<file path="config.mk">
export PLATFORM = ihp-sg13g2
export DESIGN_NAME = program_loader
export DESIGN_NICKNAME = d
export VERILOG_FILES = /design/src/rtl/loader_pkg.sv /design/src/rtl/program_loader_byte_assembler.sv /design/src/rtl/program_loader.sv
export SDC_FILE = /design/constraint.sdc
export NUM_CORES = 1
export LEC_CHECK = 0
export ABC_AREA = 1
export BUFFER_PORTS_ARGS = -buffer_cell sg13g2_buf_4
export CAP_MARGIN = 0
export CORE_UTILIZATION = 50
export DETAILED_ROUTE_END_ITERATION = 10
export GPL_TIMING_DRIVEN = 0
export HOLD_SLACK_MARGIN = 0.05
export PLACE_DENSITY = 0.73
export SLEW_MARGIN = 10
export SYNTH_ARGS = -nofsm -noshare
export SYNTH_HDL_FRONTEND = slang
export SYNTH_SLANG_ARGS = --single-unit
</file>
<file path="constraint.sdc">
create_clock -name clk -period 2.46 [get_ports clk]
set_input_delay 0.246 -clock clk [delete_from_list [all_inputs] [get_ports clk]]
set_output_delay 0.246 -clock clk [all_outputs]
set_load 0.02 [all_outputs]
</file>
<file path="src/rtl/loader_pkg.sv">
// Shared types and constants for the instruction-memory program loader.
package loader_pkg;

   typedef enum logic [2:0] {
      LEN_LO,
      LEN_HI,
      DATA,
      WRITE,
      DONE,
      ERROR
   } state_t;

   localparam int BYTES_PER_WORD = 4;
   localparam int COUNT_WIDTH    = 16;
   localparam int LANE_WIDTH     = 2;

endpackage

</file>
<file path="src/rtl/program_loader_byte_assembler.sv">
// Packs accepted stream bytes little-endian into a 32-bit word; o_word already
// includes the byte being loaded this cycle so the caller can latch it directly.
module byte_assembler
   import loader_pkg::*;
(
   input  logic                        i_clk,
   input  logic                        i_reset,
   input  logic                        i_clear,
   input  logic                        i_load,
   input  logic [7:0]                  i_byte,
   output logic [8*BYTES_PER_WORD-1:0] o_word,
   output logic                        o_word_full
);

   logic [LANE_WIDTH-1:0]       r_lane;
   logic [8*BYTES_PER_WORD-1:0] r_word;
   logic [8*BYTES_PER_WORD-1:0] w_word;

   always_ff @(posedge i_clk) begin
      if (i_reset || i_clear) begin
         r_lane <= '0;
         r_word <= '0;
      end else if (i_load) begin
         r_word[{r_lane, 3'b000} +: 8] <= i_byte;
         r_lane                        <= r_lane + 1'b1;
      end
   end

   always_comb begin
      w_word = r_word;
      if (i_load) begin
         w_word[{r_lane, 3'b000} +: 8] = i_byte;
      end
   end

   assign o_word      = w_word;
   assign o_word_full = i_load && (r_lane == LANE_WIDTH'(BYTES_PER_WORD - 1));

endmodule

</file>
<file path="src/rtl/program_loader.sv">
// Fills instruction memory from a byte stream (16-bit word count header, then
// little-endian words) and holds the core in reset until the load completes.
module program_loader
   import loader_pkg::*;
#(
   parameter int ADDR_WIDTH = 9,
   parameter int DATA_WIDTH = 32
) (
   input  logic                  clk,
   input  logic                  reset,
   input  logic [7:0]            in_data,
   input  logic                  in_valid,
   output logic                  in_ready,
   input  logic                  start,
   output logic                  imem_we,
   output logic [ADDR_WIDTH-1:0] imem_addr,
   output logic [DATA_WIDTH-1:0] imem_wdata,
   output logic                  cpu_reset,
   output logic                  done,
   output logic                  error,
   output logic [ADDR_WIDTH:0]   words_loaded
);

   localparam logic [COUNT_WIDTH:0] MAX_COUNT = (COUNT_WIDTH + 1)'(1) << ADDR_WIDTH;

   state_t                  r_state;
   logic [7:0]              r_count_lo;
   logic [COUNT_WIDTH-1:0]  r_count;
   logic                    r_we;
   logic [ADDR_WIDTH-1:0]   r_addr;
   logic [DATA_WIDTH-1:0]   r_wdata;
   logic                    r_cpu_reset;
   logic                    r_done;
   logic                    r_error;
   logic [ADDR_WIDTH:0]     r_words_loaded;

   logic                    w_accept;
   logic                    w_load;
   logic                    w_clear;
   logic [COUNT_WIDTH-1:0]  w_count;
   logic [ADDR_WIDTH:0]     w_wl_next;
   logic [DATA_WIDTH-1:0]   w_word;
   logic                    w_word_full;

   assign in_ready  = (r_state == LEN_LO) || (r_state == LEN_HI) || (r_state == DATA);
   assign w_accept  = in_valid && in_ready;
   assign w_load    = w_accept && (r_state == DATA);
   assign w_clear   = start && ((r_state == DONE) || (r_state == ERROR));
   assign w_count   = {in_data, r_count_lo};
   assign w_wl_next = r_words_loaded + 1'b1;

   byte_assembler u_asm (
      .i_clk       (clk),
      .i_reset     (reset),
      .i_clear     (w_clear),
      .i_load      (w_load),
      .i_byte      (in_data),
      .o_word      (w_word),
      .o_word_full (w_word_full)
   );

   always_ff @(posedge clk) begin
      if (reset) begin
         r_state        <= LEN_LO;
         r_count_lo     <= '0;
         r_count        <= '0;
         r_we           <= 1'b0;
         r_addr         <= '0;
         r_wdata        <= '0;
         r_cpu_reset    <= 1'b1;
         r_done         <= 1'b0;
         r_error        <= 1'b0;
         r_words_loaded <= '0;
      end else begin
         r_we <= 1'b0;
         case (r_state)
            LEN_LO: begin
               if (w_accept) begin
                  r_count_lo <= in_data;
                  r_state    <= LEN_HI;
               end
            end
            LEN_HI: begin
               if (w_accept) begin
                  r_count <= w_count;
                  if (w_count == '0) begin
                     r_state     <= DONE;
                     r_done      <= 1'b1;
                     r_cpu_reset <= 1'b0;
                  end else if ({1'b0, w_count} > MAX_COUNT) begin
                     r_state <= ERROR;
                     r_error <= 1'b1;
                  end else begin
                     r_state <= DATA;
                  end
               end
            end
            // The 4th byte is merged combinationally so the word is complete here.
            DATA: begin
               if (w_word_full) begin
                  r_we    <= 1'b1;
                  r_addr  <= r_words_loaded[ADDR_WIDTH-1:0];
                  r_wdata <= w_word;
                  r_state <= WRITE;
               end
            end
            WRITE: begin
               r_words_loaded <= w_wl_next;
               if (COUNT_WIDTH'(w_wl_next) == r_count) begin
                  r_state     <= DONE;
                  r_done      <= 1'b1;
                  r_cpu_reset <= 1'b0;
               end else begin
                  r_state <= DATA;
               end
            end
            DONE: begin
               if (start) begin
                  r_state        <= LEN_LO;
                  r_done         <= 1'b0;
                  r_cpu_reset    <= 1'b1;
                  r_words_loaded <= '0;
               end
            end
            ERROR: begin
               if (start) begin
                  r_state        <= LEN_LO;
                  r_error        <= 1'b0;
                  r_words_loaded <= '0;
               end
            end
            default: r_state <= LEN_LO;
         endcase
      end
   end

   assign imem_we      = r_we;
   assign imem_addr    = r_addr;
   assign imem_wdata   = r_wdata;
   assign cpu_reset    = r_cpu_reset;
   assign done         = r_done;
   assign error        = r_error;
   assign words_loaded = r_words_loaded;

endmodule
</file>
== After elaboration in Yosys (flattened, before gate mapping) ==
Index checks and enable logic that the tools add are counted.
Cells by class
  shift-type cells: 2
  reductions and logical operators: 22
  equal/unequal tests: 17
  $add $sub $neg: 3
  bitwise operators: 1
  multiplexer cells: 27
  magnitude comparators: 1
Operator list (count)
  $bwmux 32: 1
  $mux 32: 1
  $shift 8x7->32 const A: 1
  $shiftx 8x7->32: 1
  $mux 3: 7
  $pmux 10 s2: 1
  $eq 10x16->1: 1
  $gt 16x10->1 const B: 1
  $logic_not 16->1: 1
  $pmux 3 s5: 1
  $mux 1: 12
  $ne 2x2->1 const B: 6
  $add 10x1->10 const B: 1
  $mux 10: 1
  $reduce_and 5->1: 2
  $ne 2x1->1 const B: 4
  $reduce_and 2->1: 4
  $neg 5->7: 1
  $eq 3x2->1 const B: 2
  $eq 3x3->1 const B: 2
  $pmux 1 s3: 2
  $logic_and 1x1->1: 4
  $logic_or 1x1->1: 4
  $reduce_and 4->1: 1
  9 further kinds: 11
Storage, ports and cells
  output and inout port bits: 56
  bits in registers: 116

== Longest topological paths before layout ==
Gate-level depths: netlist of run 1.
  depth in word-level cells: 8
  gate-level depth with buffers: 17
  gate-level depth less buffers: 16

== Cells and area by module ==
From an unflattened synthesis of run 1, not the netlist that was laid out.
Second synthesis, totals
  cells, all modules: 694
  area total of the unflattened synthesis: 10333.0 um^2
Modules (own cells, without submodules)
  program_loader: seq. area each 4017.1 um^2, times used 1, area each 7152.3 um^2, cells an instance 473
  byte_assembler: seq. area each 1665.6 um^2, times used 1, area each 3180.6 um^2, cells an instance 221

== Worst setup path before layout of run 1 ==
No wires, ideal clock.
  path type: register -> register
  start point: reg r_words_loaded[0], in the netlist words_loaded[0]
  end point: reg r_cpu_reset, in the netlist cpu_reset
  buffers on the path: 2
  setup time: 122 ps
  data arrival time: 1430 ps
  path slack: 907 ps
  cell stages (with the launch flop): 16
  path through: dfrbpq_1 -> buf_16 -> nand3_1 -> buf_4 -> nor3_2 -> nand3_1 -> nor2_2 -> nand3_1 -> nand2_2 -> nand2_2 -> nand2_2 -> nand3_1 -> nand2_2 -> nand2_2 -> a21oi_2 -> nand2_2
On the way
  word-level cells in the longest chain between the ends: 4
Ends and longest elaborated chain
  start: declaration: RTL line program_loader.sv:35  | logic [ADDR_WIDTH:0] r_words_loaded;
  start signal: assignment: RTL line program_loader.sv:108  | r_words_loaded <= w_wl_next;
  $add 10x1->10: RTL line program_loader.sv:50  | assign w_wl_next = r_words_loaded + 1'b1;
  $eq 10x16->1: RTL line program_loader.sv:109  | if (COUNT_WIDTH'(w_wl_next) == r_count) begin
  $ne 2x2->1 (no line)
  $reduce_and 5->1 (no line)
  end signal: assignment: RTL line program_loader.sv:70  | r_cpu_reset <= 1'b1;
  end signal: assignment: RTL line program_loader.sv:112  | r_cpu_reset <= 1'b0;
  end signal: assignment: RTL line program_loader.sv:121  | r_cpu_reset <= 1'b1;
  end: declaration: RTL line program_loader.sv:32  | logic r_cpu_reset;
Every way passes these cells.
A chain may end at the register's enable or synchronous reset.

== Final worst setup path of run 1 ==
  start point: reg r_state[0]
  end point: reg r_addr[6], in the netlist imem_addr[6]
On the way
  word-level cells in the longest chain between the ends: 7
  elaborated cells on any way between the ends: 9
  classes of those cells: 2 x eq/ne; 7 x reduce/logical
Ends and longest elaborated chain
  start: declaration: RTL line program_loader.sv:26  | state_t r_state;
  start signal: assignment: RTL line program_loader.sv:64  | r_state <= LEN_LO;
  start signal: assignment: RTL line program_loader.sv:80  | r_state <= LEN_HI;
  start signal: assignment: RTL line program_loader.sv:87  | r_state <= DONE;
  $eq 3x1->1 or $logic_not 3->1 (tied branches): RTL line program_loader.sv:45  | assign in_ready = (r_state == LEN_LO) || (r_state == LEN_HI) || (r_state == DATA);
  $logic_or 1x1->1 (2 in series): RTL line program_loader.sv:45
  $logic_and 1x1->1: RTL line program_loader.sv:46  | assign w_accept = in_valid && in_ready;
  $logic_and 1x1->1: RTL line program_loader.sv:47  | assign w_load = w_accept && (r_state == DATA);
  $logic_and 1x1->1: RTL line program_loader_byte_assembler.sv:37  | assign o_word_full = i_load && (r_lane == LANE_WIDTH'(BYTES_PER_WORD - 1));
  $reduce_and 2->1 (no line) *
  end signal: assignment: RTL line program_loader.sv:102  | r_addr <= r_words_loaded[ADDR_WIDTH-1:0];
  end: declaration: RTL line program_loader.sv:30  | logic [ADDR_WIDTH-1:0] r_addr;
Mark *: on every way between the ends. The rest lies on a longest branch, timed or not.

==> qor.yml, run 1 <==
clock_tree:
  cts_root_buf: "buf_4"
  clock_sinks: 108
  hold_buffers: 0
  clk_latency_ns: 0.33
  postCtsSetupRepairBufs: 0
  cts_tree: "done"
  numCtsBuffers: 17
  post_cts_resize_count: 0
  cts-htree-levels: 4
  cts.reportedPaths.clkPinSlew_ns: 0.04
  max-clock-path-buffers: 2
timing:
  tightestPinTransition_ns: 0.337
  period_needed_ns: 1.95
  setup_violations: 0
  drv_fanout: 1
  finalHoldViolCount: 0
  fin_crit_sh_pct: 79.5
  max_freq_mhz: 512
  grt_setup_unrepaired: "no"
  maxSlewViolCount: 0
  setup-tns-final_ns: 0
  slew_headroom_pct: 86.5
  finClkSkew_ns: 0.00349
power_and_ir_drop:
  vdd_drop_max_mv: 10.7
  power.density_nw_per_um2: 359
  leakagePower_nw: 456
floorplanning:
  fp.dieW_um: 170
  core_um2: 17800
  chipHeight_um: 170
  num_io_pins: 68
  tap_cells: 0
  start_util_pct: 51.2
  dieArea_um2: 29000
  rows: 35
hold_path:
  hp-start: "in_data[1]"
  min_to: "imem_wdata[25]$_SDFFE_PP0P_"
  hold_depth: 3
  worst_hold_path_type: "input pin to flip-flop"
critical_path:
  startpoint_type: "flip-flop"
  timing.rr.end: "imem_addr[6]$_SDFFE_PP0P_"
  path_class: "flip-flop to flip-flop"
  cp.arrival_ns: 2.16
  end_kind: "flip-flop"
  rrSetupSlack_ns: 0.51
  path_max_fanout: 8
  reg2reg_from: "r_state[0]$_SDFFE_PP0P_"
  rr_worst_depth: 12
  worstPathRequired_ns: 2.67
status:
  failed_checks: "max-fanout violations"
  status: "complete, but fails checks"
synth:
  netlist_top_cells_area: "dfrbpq_1 (58%), a21oi_1 (10%), o21ai_1 (7.2%), nand2_1 (6.0%), inv_1 (3.8%)"
  synth_seq_area_share_pct: 57.9
  syn_inst: 575
  syn_area_um2: 9130
  yosysWarnings: 1
  ys_ff_latch: 108
  syn_area_per_cell_um2: 15.9
  ys.flop_type: "dfrbpq_1"
  synth_area_leader_cell: "dfrbpq_1"
  synth_top_area_share_pct: 57.9
  synth.distinct_cells: 26
global_routing:
  grt_max_degree: 17
  grt_pass1_wl_mm: 28.0
  grt_pass1_vias: 4318
  grt.busiest_layer: "Metal2"
  antenna_found_initial: 0
  grt_util_metal3_pct: 12.6
  gr-usage-metal2_pct: 22.5
  overflow: 0
  grt.total_usage_pct: 8.50
  grt_use_metal4_pct: 0
detailed_routing:
  vias: 4244
  drt_iter0_markers: 195
  wirelength_mm: 17.4
  final_antenna_net_count: 0
  wl_per_cell_um: 21.9
  drc: 0
  drt-vias-per-instance: 5.34
  dr.pass1.iters: 4
placed_design:
  dp_hpwl_mm: 14.0
  gp_congestion: 0.512
  port_buffers: 64
cells_and_area:
  post-route-util_pct: 64.2
  final_cell_mix: "dfrbpq_1 (108), tiehi (108), a21oi_1 (102)"
  layout.nets: 805
  area_growth_pct: 25.4
  drive_gt1_share_pct: 12.8
  n_antenna_cell: 0
flow_run:
  maxCapViolations: 0
layer usage:
layer   share of wire (%)  up-vias  wire length, um
Metal1                  -     2302                -
Metal2                 56     1879             9760
Metal3                 42       63             7340
Metal4                1.9        0              336
Metal5                  0        -                0
logic make-up after synthesis:
| kind of cell | count (synthesis) | share of synthesized area (%) |
|---|---|---|
| other | 1 | 0.0795 |
| AO/OA/AOI/OAI | 176 | 17.6 |
| flip-flops | 108 | 57.9 |
| buffers and inverters | 104 | 7.75 |
| AND/OR/NAND/NOR | 182 | 16.1 |
| XOR/XNOR | 4 | 0.636 |
worst max-delay path, stage by stage (launching register included):
cell and delay (ns):
dfrbpq_1 0.20, inv_2 0.07, nand2_1 0.12, nor3_1 0.29, nand2_1 0.13, nor2_1 0.07
buf_2 0.10, buf_2 0.09, buf_1 0.18, buf_2 0.17, buf_1 0.24, o21ai_1 0.10
a21oi_1 0.06
Yosys cell counts, types with 2 or more instances:
cell	count
dfrbpq_1	108
xnor2_1	4
a21oi_1	102
inv_1	64
nand3_1	25
nor2b_1	2
inv_2	2
nand4_1	5
nand2b_1	7
nand2_2	8
buf_1	31
nor2_1	46
nand2_1	76
o21ai_1	72
buf_2	4
nor3_1	9
final cells by class:
| class | instances | area (um2) |
|---|---|---|
| flip-flops and latches | 108 | 5290 |
| multi-input cells | 362 | 3130 |
| repair buffers | 92 | 1130 |
| plain buffers | 38 | 345 |
| inverters | 66 | 363 |
| fillers | 942 | 6390 |
| tie cells | 108 | 784 |
| clock buffers | 17 | 392 |
| clock inverters | 4 | 21.8 |
worst max-delay path by stage:
| stage | endpoint | start | slack (ns) | cells after the start |
|---|---|---|---|---|
| finish | imem_addr[6]$_SDFFE_PP0P_ | r_state[0]$_SDFFE_PP0P_ | 0.51 | 12 |
| global route | imem_addr[7]$_SDFFE_PP0P_ | r_state[0]$_SDFFE_PP0P_ | 0.34 | 12 |
| CTS | imem_addr[6]$_SDFFE_PP0P_ | r_state[0]$_SDFFE_PP0P_ | 0.54 | 12 |
| detailed placement | imem_addr[4]$_SDFFE_PP0P_ | r_state[0]$_SDFFE_PP0P_ | 0.56 | 12 |
| global placement | cpu_reset$_SDFFE_PP1P_ | words_loaded[0]$_SDFFE_PP0P_ | 0.81 | 15 |
| floorplan | cpu_reset$_SDFFE_PP1P_ | words_loaded[0]$_SDFFE_PP0P_ | 0.91 | 15 |
where the power goes:
group	total, mW	switching (mW)	internal (mW)
combinational	0.565	0.366	0.198
sequential	2.64	0.0489	2.59
clock	0.911	0.416	0.495
total	4.12	0.831	3.28
per-stage QoR:
| step | setup WS, ns | cell area (um2) | hold slack (ns) | total power, mW | std cells |
|---|---|---|---|---|---|
| 2_1_floorplan | 0.907 | 9910 | 0.266 | 3.04 | 682 |
| 3_3_place_gp | 0.811 | 10800 | 0.277 | 3.19 | 746 |
| 3_5_place_dp | 0.557 | 11000 | 0.283 | 3.22 | 774 |
| 4_1_cts | 0.537 | 11500 | 0.119 | 4.13 | 795 |
| 5_1_grt | 0.345 | 11500 | 0.104 | 4.29 | 795 |
| 6_report | 0.505 | 11500 | 0.128 | 4.12 | 795 |
registers in the layout (all words and copies together), names as in the netlist:
signal	cells
imem_wdata	32
u_asm.r_word	24
r_count	16
words_loaded	10
imem_addr	9
r_count_lo	8
r_state	3
u_asm.r_lane	2
cpu_reset	1
done	1
error	1
imem_we	1
Note: power is estimated with default switching activity, not from simulation.
==> inputs of run 2 (changes only) <==
--- a/config.mk
+++ b/config.mk
@@ -5,14 +5,14 @@
 export SDC_FILE = /design/constraint.sdc
 export NUM_CORES = 1
 export LEC_CHECK = 0
-export ABC_AREA = 1
+export ABC_AREA = 0
 export BUFFER_PORTS_ARGS = -buffer_cell sg13g2_buf_4
 export CAP_MARGIN = 0
 export CORE_UTILIZATION = 50
 export DETAILED_ROUTE_END_ITERATION = 10
 export GPL_TIMING_DRIVEN = 0
 export HOLD_SLACK_MARGIN = 0.05
-export PLACE_DENSITY = 0.73
+export PLACE_DENSITY = 0.72
 export SLEW_MARGIN = 10
 export SYNTH_ARGS = -nofsm -noshare
 export SYNTH_HDL_FRONTEND = slang
==> constraint.sdc (replaced) <==
create_clock -name clk -period 1.8 [get_ports clk]
set_input_delay 0.18 -clock clk [delete_from_list [all_inputs] [get_ports clk]]
set_output_delay 0.18 -clock clk [all_outputs]
set_load 0.02 [all_outputs]
==> run 2 against run 1 <==
  * The flow still finishes with violations (max-fanout violations)
  * Register-to-register slack worse by 0.35 ns
  * Core utilization up 0.24 points
  * Via count up 7.9%
  * Clock-buffer cell count unchanged
==> qor.yml, run 2 <==
status:
  status: "complete, but fails checks"  # unchanged
  failed_checks: "max-fanout violations"  # unchanged
floorplanning:
  start_util_pct: 50.8  # was 51.2%
  dieArea_um2: 31200  # was 29000 um2
  tap_cells: 0  # unchanged
  fp.dieW_um: 177  # was 170 um
  core_um2: 19700  # was 17800 um2
  num_io_pins: 68  # unchanged
  chipHeight_um: 177  # was 170 um
  rows: 37  # was 35
timing:
  maxSlewViolCount: 0  # unchanged
  finClkSkew_ns: 0.00371  # was 0.00349 ns
  slew_headroom_pct: 88.3  # was 86.5%
  drv_fanout: 1  # unchanged
  setup-tns-final_ns: 0  # unchanged
  max_freq_mhz: 610  # was 512 MHz
  grt_setup_unrepaired: "no"  # unchanged
  finalHoldViolCount: 0  # unchanged
  tightestPinTransition_ns: 0.294  # was 0.337 ns
  fin_crit_sh_pct: 91.1  # was 79.5%
  setup_violations: 0  # unchanged
  timing.final.ws_setup_ns: 0.159  # was 0.505 ns
  period_needed_ns: 1.64  # was 1.95 ns
clock_tree:
  numCtsBuffers: 17  # unchanged
  cts_tree: "done"  # unchanged
  cts.reportedPaths.clkPinSlew_ns: 0.03  # was 0.04 ns
  max-clock-path-buffers: 2  # unchanged
  hold_buffers: 0  # unchanged
  cts-htree-levels: 4  # unchanged
  post_cts_resize_count: 0  # unchanged
  clock_sinks: 108  # unchanged
  clk_latency_ns: 0.30  # was 0.33 ns
  cts_root_buf: "buf_8"  # was buf_4
power_and_ir_drop:
  power.density_nw_per_um2: 499  # was 359 nW/um2
  leakagePower_nw: 515  # was 456 nW
  vdd_drop_max_mv: 10.4  # was 10.7 mV
critical_path:
  path_class: "flip-flop to flip-flop"  # unchanged
  startpoint_type: "flip-flop"  # unchanged
  end_kind: "flip-flop"  # unchanged
  cp.arrival_ns: 1.81  # was 2.16 ns
  worstPathRequired_ns: 1.96  # was 2.67 ns
  path_max_fanout: 8  # unchanged
cells_and_area:
  layout_commonest_cell: "nand2_1"
  area_growth_pct: 26.8  # was 25.4%
  layout.nets: 831  # was 805
  drive_gt1_share_pct: 17.1  # was 12.8%
  n_antenna_cell: 0  # unchanged
  final_cell_mix: "nand2_1 (137), dfrbpq_1 (108), tiehi (108)"  # was dfrbpq_1 (108), tiehi (108), a21oi_1 (102)
  largest_reg_flops: 32  # unchanged
synth:
  synth_seq_area_share_pct: 52.7  # was 57.9%
  synth_area_leader_cell: "dfrbpq_1"  # unchanged
  ys.flop_type: "dfrbpq_1"  # unchanged
  synth.most_common_cell: "nand2_1"  # was dfrbpq_1
  netlist_top_cells_area: "dfrbpq_1 (53%), nand2_1 (9.9%), a21oi_1 (7.2%), mux2_1 (3.1%), buf_8 (2.8%)"  # was dfrbpq_1 (58%), a21oi_1 (10%), o21ai_1 (7.2%), nand2_1 (6.0%), inv_1 (3.8%)
  syn_area_um2: 10000  # was 9130 um2
  syn_inst: 596  # was 575
  synth_top_area_share_pct: 52.7  # was 57.9%
  ys_ff_latch: 108  # unchanged
  yosysWarnings: 1  # unchanged
  synth.distinct_cells: 35  # was 26
  synthTopCellsByCount: "nand2_1 (137), dfrbpq_1 (108), a21oi_1 (80), nor2_1 (33)"  # was dfrbpq_1 (108), a21oi_1 (102), nand2_1 (76), o21ai_1 (72), inv_1 (64)
  syn_area_per_cell_um2: 16.8  # was 15.9 um2
global_routing:
  grt_pass1_vias: 4619  # was 4318
  grt.total_usage_pct: 8.64  # was 8.50%
  grt_max_degree: 17  # unchanged
  overflow: 0  # unchanged
  grt_pass1_wl_mm: 30.6  # was 28.0 mm
  grt_use_metal4_pct: 0  # unchanged
  antenna_found_initial: 0  # unchanged
  grt_util_metal3_pct: 13.6  # was 12.6%
  grt.busiest_layer: "Metal2"  # unchanged
  gr-usage-metal2_pct: 21.8  # was 22.5%
detailed_routing:
  vias: 4580  # was 4244
  wl_per_cell_um: 23.2  # was 21.9 um
  dr.pass1.iters: 4  # unchanged
  wirelength_mm: 19.1  # was 17.4 mm
  final_antenna_net_count: 0  # unchanged
  drc: 0  # unchanged
  drt-vias-per-instance: 5.58  # was 5.34
  drt_iter0_markers: 261  # was 195
placed_design:
  dp_hpwl_mm: 15.2  # was 14.0 mm
  gp_congestion: 0.518  # was 0.512
  port_buffers: 59  # was 64
  place_ws_ns: -0.120  # was 0.557 ns
hold_path:
  worst_hold_path_type: "input pin to flip-flop"  # unchanged
flow_run:
  maxCapViolations: 0  # unchanged
run 2: changes by cell type after synthesis, moves of 8 or more:
cell | before | now
buf_8 | 1 | 12
a21oi_1 | 102 | 80
nor2b_1 | 2 | 23
nand3_1 | 25 | 8
nor4_1 | 0 | 9
inv_1 | 64 | 11
buf_1 | 31 | 23
nor3_2 | 1 | 9
buf_2 | 4 | 15
o21ai_1 | 72 | 15
mux2_1 | 0 | 17
nor2_1 | 46 | 33
nand2_1 | 76 | 137
run 2: cell families (layout without fill, tap and decap cells):
logic type	after synthesis	count (layout)	synth area share [%]
AND/OR/NAND/NOR	281	281	24.1
AO/OA/AOI/OAI	110	110	10.7
flip-flops	108	108	52.7
buffers and inverters	67	185	7.61
multiplexers	17	17	3.07
XOR/XNOR	12	12	1.74
other	1	108	0.0723
run 2: critical path, stage by stage, from the launching register on:
cell and delay [ns]:
dfrbpq_1 0.18, buf_8 0.07, buf_1 0.13, nor2_2 0.13, nand4_1 0.11, buf_4 0.11, nor2_2 0.19, buf_8 0.14
buf_1 0.25, nor2_2 0.08, nor3_2 0.10
run 2: layer usage:
layer | vias to the layer above | wire, um | part of all wire [%]
Metal1 | 2403 | - | -
Metal2 | 2068 | 9820 | 51
Metal3 | 107 | 8570 | 45
Metal4 | 2 | 661 | 3.5
Metal5 | - | 19 | 0.10
run 2: worst paths after layout:
kind	cells after the start	slack, ns	to	startpoint
worst min-delay path	3	0.07	u_asm.r_word[3]$_SDFF_PP0_	in_data[3]
worst max-delay path	10	0.16	imem_wdata[17]$_SDFFE_PP0P_	r_state[2]$_SDFFE_PP0P_
worst max register to register	10	0.16	imem_wdata[17]$_SDFFE_PP0P_	r_state[2]$_SDFFE_PP0P_
worst min register to register	2	0.30	imem_addr[4]$_SDFFE_PP0P_	imem_addr[4]$_SDFFE_PP0P_
run 2: through the flow:
| stage | utilization (%) | power [mW] | cell area, um2 | hold WS (ns) | cells |
|---|---|---|---|---|---|
| after floorplan | - | 4.10 | 10800 | 0.273 | 703 |
| after global routing | 64.4 | 6.58 | 12700 | 0.0540 | 821 |
| after detailed placement | 60.2 | 4.32 | 11900 | 0.290 | 793 |
| after global placement | 59.1 | 4.27 | 11700 | 0.286 | 762 |
| after CTS | 64.3 | 6.35 | 12700 | 0.0530 | 816 |
| final | 64.4 | 6.35 | 12700 | 0.0718 | 821 |
run 2: layout make-up:
cell class / count / area (um2)
repair buffers: 97 / 1140
inverters: 11 / 59.9
flip-flops and latches: 108 / 5290
clock inverters: 4 / 21.8
multi-input cells: 420 / 3970
fillers: 1012 / 7020
clock buffers: 17 / 749
tie cells: 108 / 784
plain buffers: 56 / 704
run 2: repair_timing:
action	4_1_cts	5_1_grt
setup endpoints to repair	19	12
cloned	0	0
setup buffers	2	5
pin swaps	2	1
run 2: report_power, final:
group | internal (mW) | total, mW | switching, mW
Sequential | 3.43 | 3.49 | 0.0571
Combinational | 0.383 | 0.844 | 0.461
Clock | 1.34 | 2.02 | 0.681
Total | 5.15 | 6.35 | 1.20
==> inputs of run 3 (changes only) <==
==> constraint.sdc (replaced) <==
create_clock -name clk -period 1.84 [get_ports clk]
set_input_delay 0.184 -clock clk [delete_from_list [all_inputs] [get_ports clk]]
set_output_delay 0.184 -clock clk [all_outputs]
set_load 0.02 [all_outputs]
==> run 3 against run 2 <==
  * The run still ends with max-fanout violations unresolved
  * Routed wire length is 0.36% lower
  * Non-clock buffer count is 5 lower
  * Clock skew rose by 0.0011 ns
  * Hold slack improved by 0.0041 ns
  * Maximum frequency shrank 1.8%
  * Sequential share of layout area up 0.12 points
  * Clock-buffer cell count did not move
  * Power down 2.7%
  * Critical path type unchanged
  * Largest cell class unchanged
  * Largest power group unchanged
  * Highest routed layer unchanged
==> qor.yml, run 3 (synthesis results as in run 2) <==
critical_path:
  path_max_fanout: 8  # unchanged
  worstPathRequired_ns: 2.00  # was 1.96 ns
  startpoint_type: "flip-flop"  # unchanged
  cp.arrival_ns: 1.84  # was 1.81 ns
  cp_cell_sequence: "buf_8, buf_1, nor2_2, nand4_1, buf_4, nor2_2, buf_8, buf_1, nor2_2, nor3_2"  # unchanged
  path_depth: 10  # unchanged
  slowest_delay_ns: 0.25  # about the same
  cp_common_cell: "nor2_2"  # unchanged
  crit_buf_inv: 5  # unchanged
  rr_worst_depth: 10  # unchanged
  critPathSlowestCell: "buf_1"  # unchanged
  path_class: "flip-flop to flip-flop"  # unchanged
  crit_family: "buffers and inverters"  # unchanged
  end_kind: "flip-flop"  # unchanged
floorplanning:
  tap_cells: 0  # unchanged
  chipHeight_um: 177  # unchanged
  rows: 37  # unchanged
  start_util_pct: 50.8  # unchanged
  dieArea_um2: 31200  # unchanged
  num_io_pins: 68  # unchanged
  core_um2: 19700  # unchanged
  fp.dieW_um: 177  # unchanged
detailed_routing:
  drt_iter0_markers: 261  # unchanged
  dr.pass1.iters: 4  # unchanged
  vias: 4566  # was 4580
  drt-vias-per-instance: 5.60  # was 5.58
  wirelength_mm: 19.0  # was 19.1 mm
  drc: 0  # unchanged
  final_antenna_net_count: 0  # unchanged
  wl_per_cell_um: 23.3  # was 23.2 um
status:
  failed_checks: "max-fanout violations"  # unchanged
  status: "complete, but fails checks"  # unchanged
clock_tree:
  max-clock-path-buffers: 2  # unchanged
  cts.reportedPaths.clkPinSlew_ns: 0.03  # about the same
  cts_root_buf: "buf_8"  # unchanged
  cts_tree: "done"  # unchanged
  hold_buffers: 0  # unchanged
  clock_sinks: 108  # unchanged
  numCtsBuffers: 17  # unchanged
  cts-htree-levels: 4  # unchanged
  clk_latency_ns: 0.30  # about the same
timing:
  maxSlewViolCount: 0  # unchanged
  slew_headroom_pct: 88.5  # was 88.3%
  tightestPinTransition_ns: 0.289  # was 0.294 ns
  setup_violations: 0  # unchanged
  grt_setup_unrepaired: "no"  # unchanged
  max_freq_mhz: 599  # was 610 MHz
  period_needed_ns: 1.67  # was 1.64 ns
  drv_fanout: 1  # unchanged
  finClkSkew_ns: 0.00482  # was 0.00371 ns
  fin_crit_sh_pct: 90.8  # was 91.1%
  finalHoldViolCount: 0  # unchanged
power_and_ir_drop:
  vdd_drop_max_mv: 10.1  # was 10.4 mV
  seqPwrFrac_pct: 55.2  # was 54.9%
  comb_power_share_pct: 12.9  # was 13.3%
  power.density_nw_per_um2: 487  # was 499 nW/um2
  p_int_mw: 5.02  # was 5.15 mW
  netSwitchingFraction_pct: 18.8  # was 18.9%
  p_sw_mw: 1.16  # was 1.20 mW
  leakagePower_nw: 517  # was 515 nW
  clockPowerShare_pct: 31.9  # was 31.8%
placed_design:
  dp_hpwl_mm: 15.2  # unchanged
  port_buffers: 59  # unchanged
  dp_cells: 793  # unchanged
  gp_congestion: 0.518  # unchanged
cells_and_area:
  fin_cells: 816  # was 821
  largest_reg_flops: 32  # unchanged
  layout_commonest_cell: "nand2_1"  # unchanged
  layout.nets: 826  # was 831
  post-route-util_pct: 64.3  # was 64.4%
  final_cell_mix: "nand2_1 (137), dfrbpq_1 (108), tiehi (108)"  # unchanged
  drive_gt1_share_pct: 17.2  # was 17.1%
  n_antenna_cell: 0  # unchanged
  area_growth_pct: 26.4  # was 26.8%
global_routing:
  grt_pass1_vias: 4619  # unchanged
  grt_pass1_wl_mm: 30.6  # unchanged
  overflow: 0  # unchanged
  grt.total_usage_pct: 8.64  # unchanged
  antenna_found_initial: 0  # unchanged
  grt_max_degree: 17  # unchanged
hold_path:
  worst_hold_path_type: "input pin to flip-flop"  # unchanged
  hold_depth: 3  # unchanged
flow_run:
  maxCapViolations: 0  # unchanged
[run 3: worst paths after layout]
kind                        startpoint                          end  slack, ns
max            r_state[2]$_SDFFE_PP0P_  imem_wdata[17]$_SDFFE_PP0P_       0.17
min                         in_data[3]   u_asm.r_word[3]$_SDFF_PP0_       0.08
max reg2reg    r_state[2]$_SDFFE_PP0P_  imem_wdata[17]$_SDFFE_PP0P_       0.17
min reg2reg  imem_addr[4]$_SDFFE_PP0P_    imem_addr[4]$_SDFFE_PP0P_       0.30
[run 3: stage by stage]
stage	hold WS [ns]	total power, mW	setup slack [ns]	area (um2)	setup TNS, ns
global route	0.0580	6.41	0.0202	12700	0
detailed placement	0.290	4.23	-0.0796	11900	-0.511
global placement	0.286	4.18	0.373	11700	0
finish	0.0759	6.18	0.169	12700	0
floorplan	0.273	4.02	0.537	10800	0
CTS	0.0570	6.21	0.163	12700	0
[run 3: metal layers]
metal	global-route usage, %	up-vias	wire [um]
Metal5	0	-	19
Metal1	-	2391	-
Metal3	13.6	110	8570
Metal4	0	2	690
Metal2	21.8	2063	9720
[run 3: worst register-to-register path, stage delays in order (launching register included)]
cell and delay (ns):
dfrbpq_1 0.18, buf_8 0.07, buf_1 0.13, nor2_2 0.16
nand4_1 0.12, buf_4 0.12, nor2_2 0.19, buf_8 0.14
buf_1 0.25, nor2_2 0.08, nor3_2 0.10
[run 3: final cells by class]
class | count | area (um2)
multi-input combinational | 420 | 3970
clock inverter | 4 | 21.8
clock buffer | 17 | 749
buffer | 56 | 704
inverter | 11 | 59.9
timing repair buffer | 92 | 1100
sequential | 108 | 5290
fill | 1012 | 7050
tie | 108 | 784
[run 3: power groups by stage]
stage | sequential [mW] | combinational, mW | clock (mW)
final | 3.41 | 0.800 | 1.97
after global routing | 3.42 | 0.887 | 2.10
after CTS | 3.41 | 0.792 | 2.01
after detailed placement | 3.44 | 0.787 | 0
after global placement | 3.44 | 0.743 | 0
after floorplan | 3.43 | 0.581 | 0
[run 3: timing repair]
action / CTS / global route
hold endpoints to repair: 0 / 0
endpoints found under the setup margin: 16 / 0
resized for setup: 0 / 0
setup buffers: 2 / 0
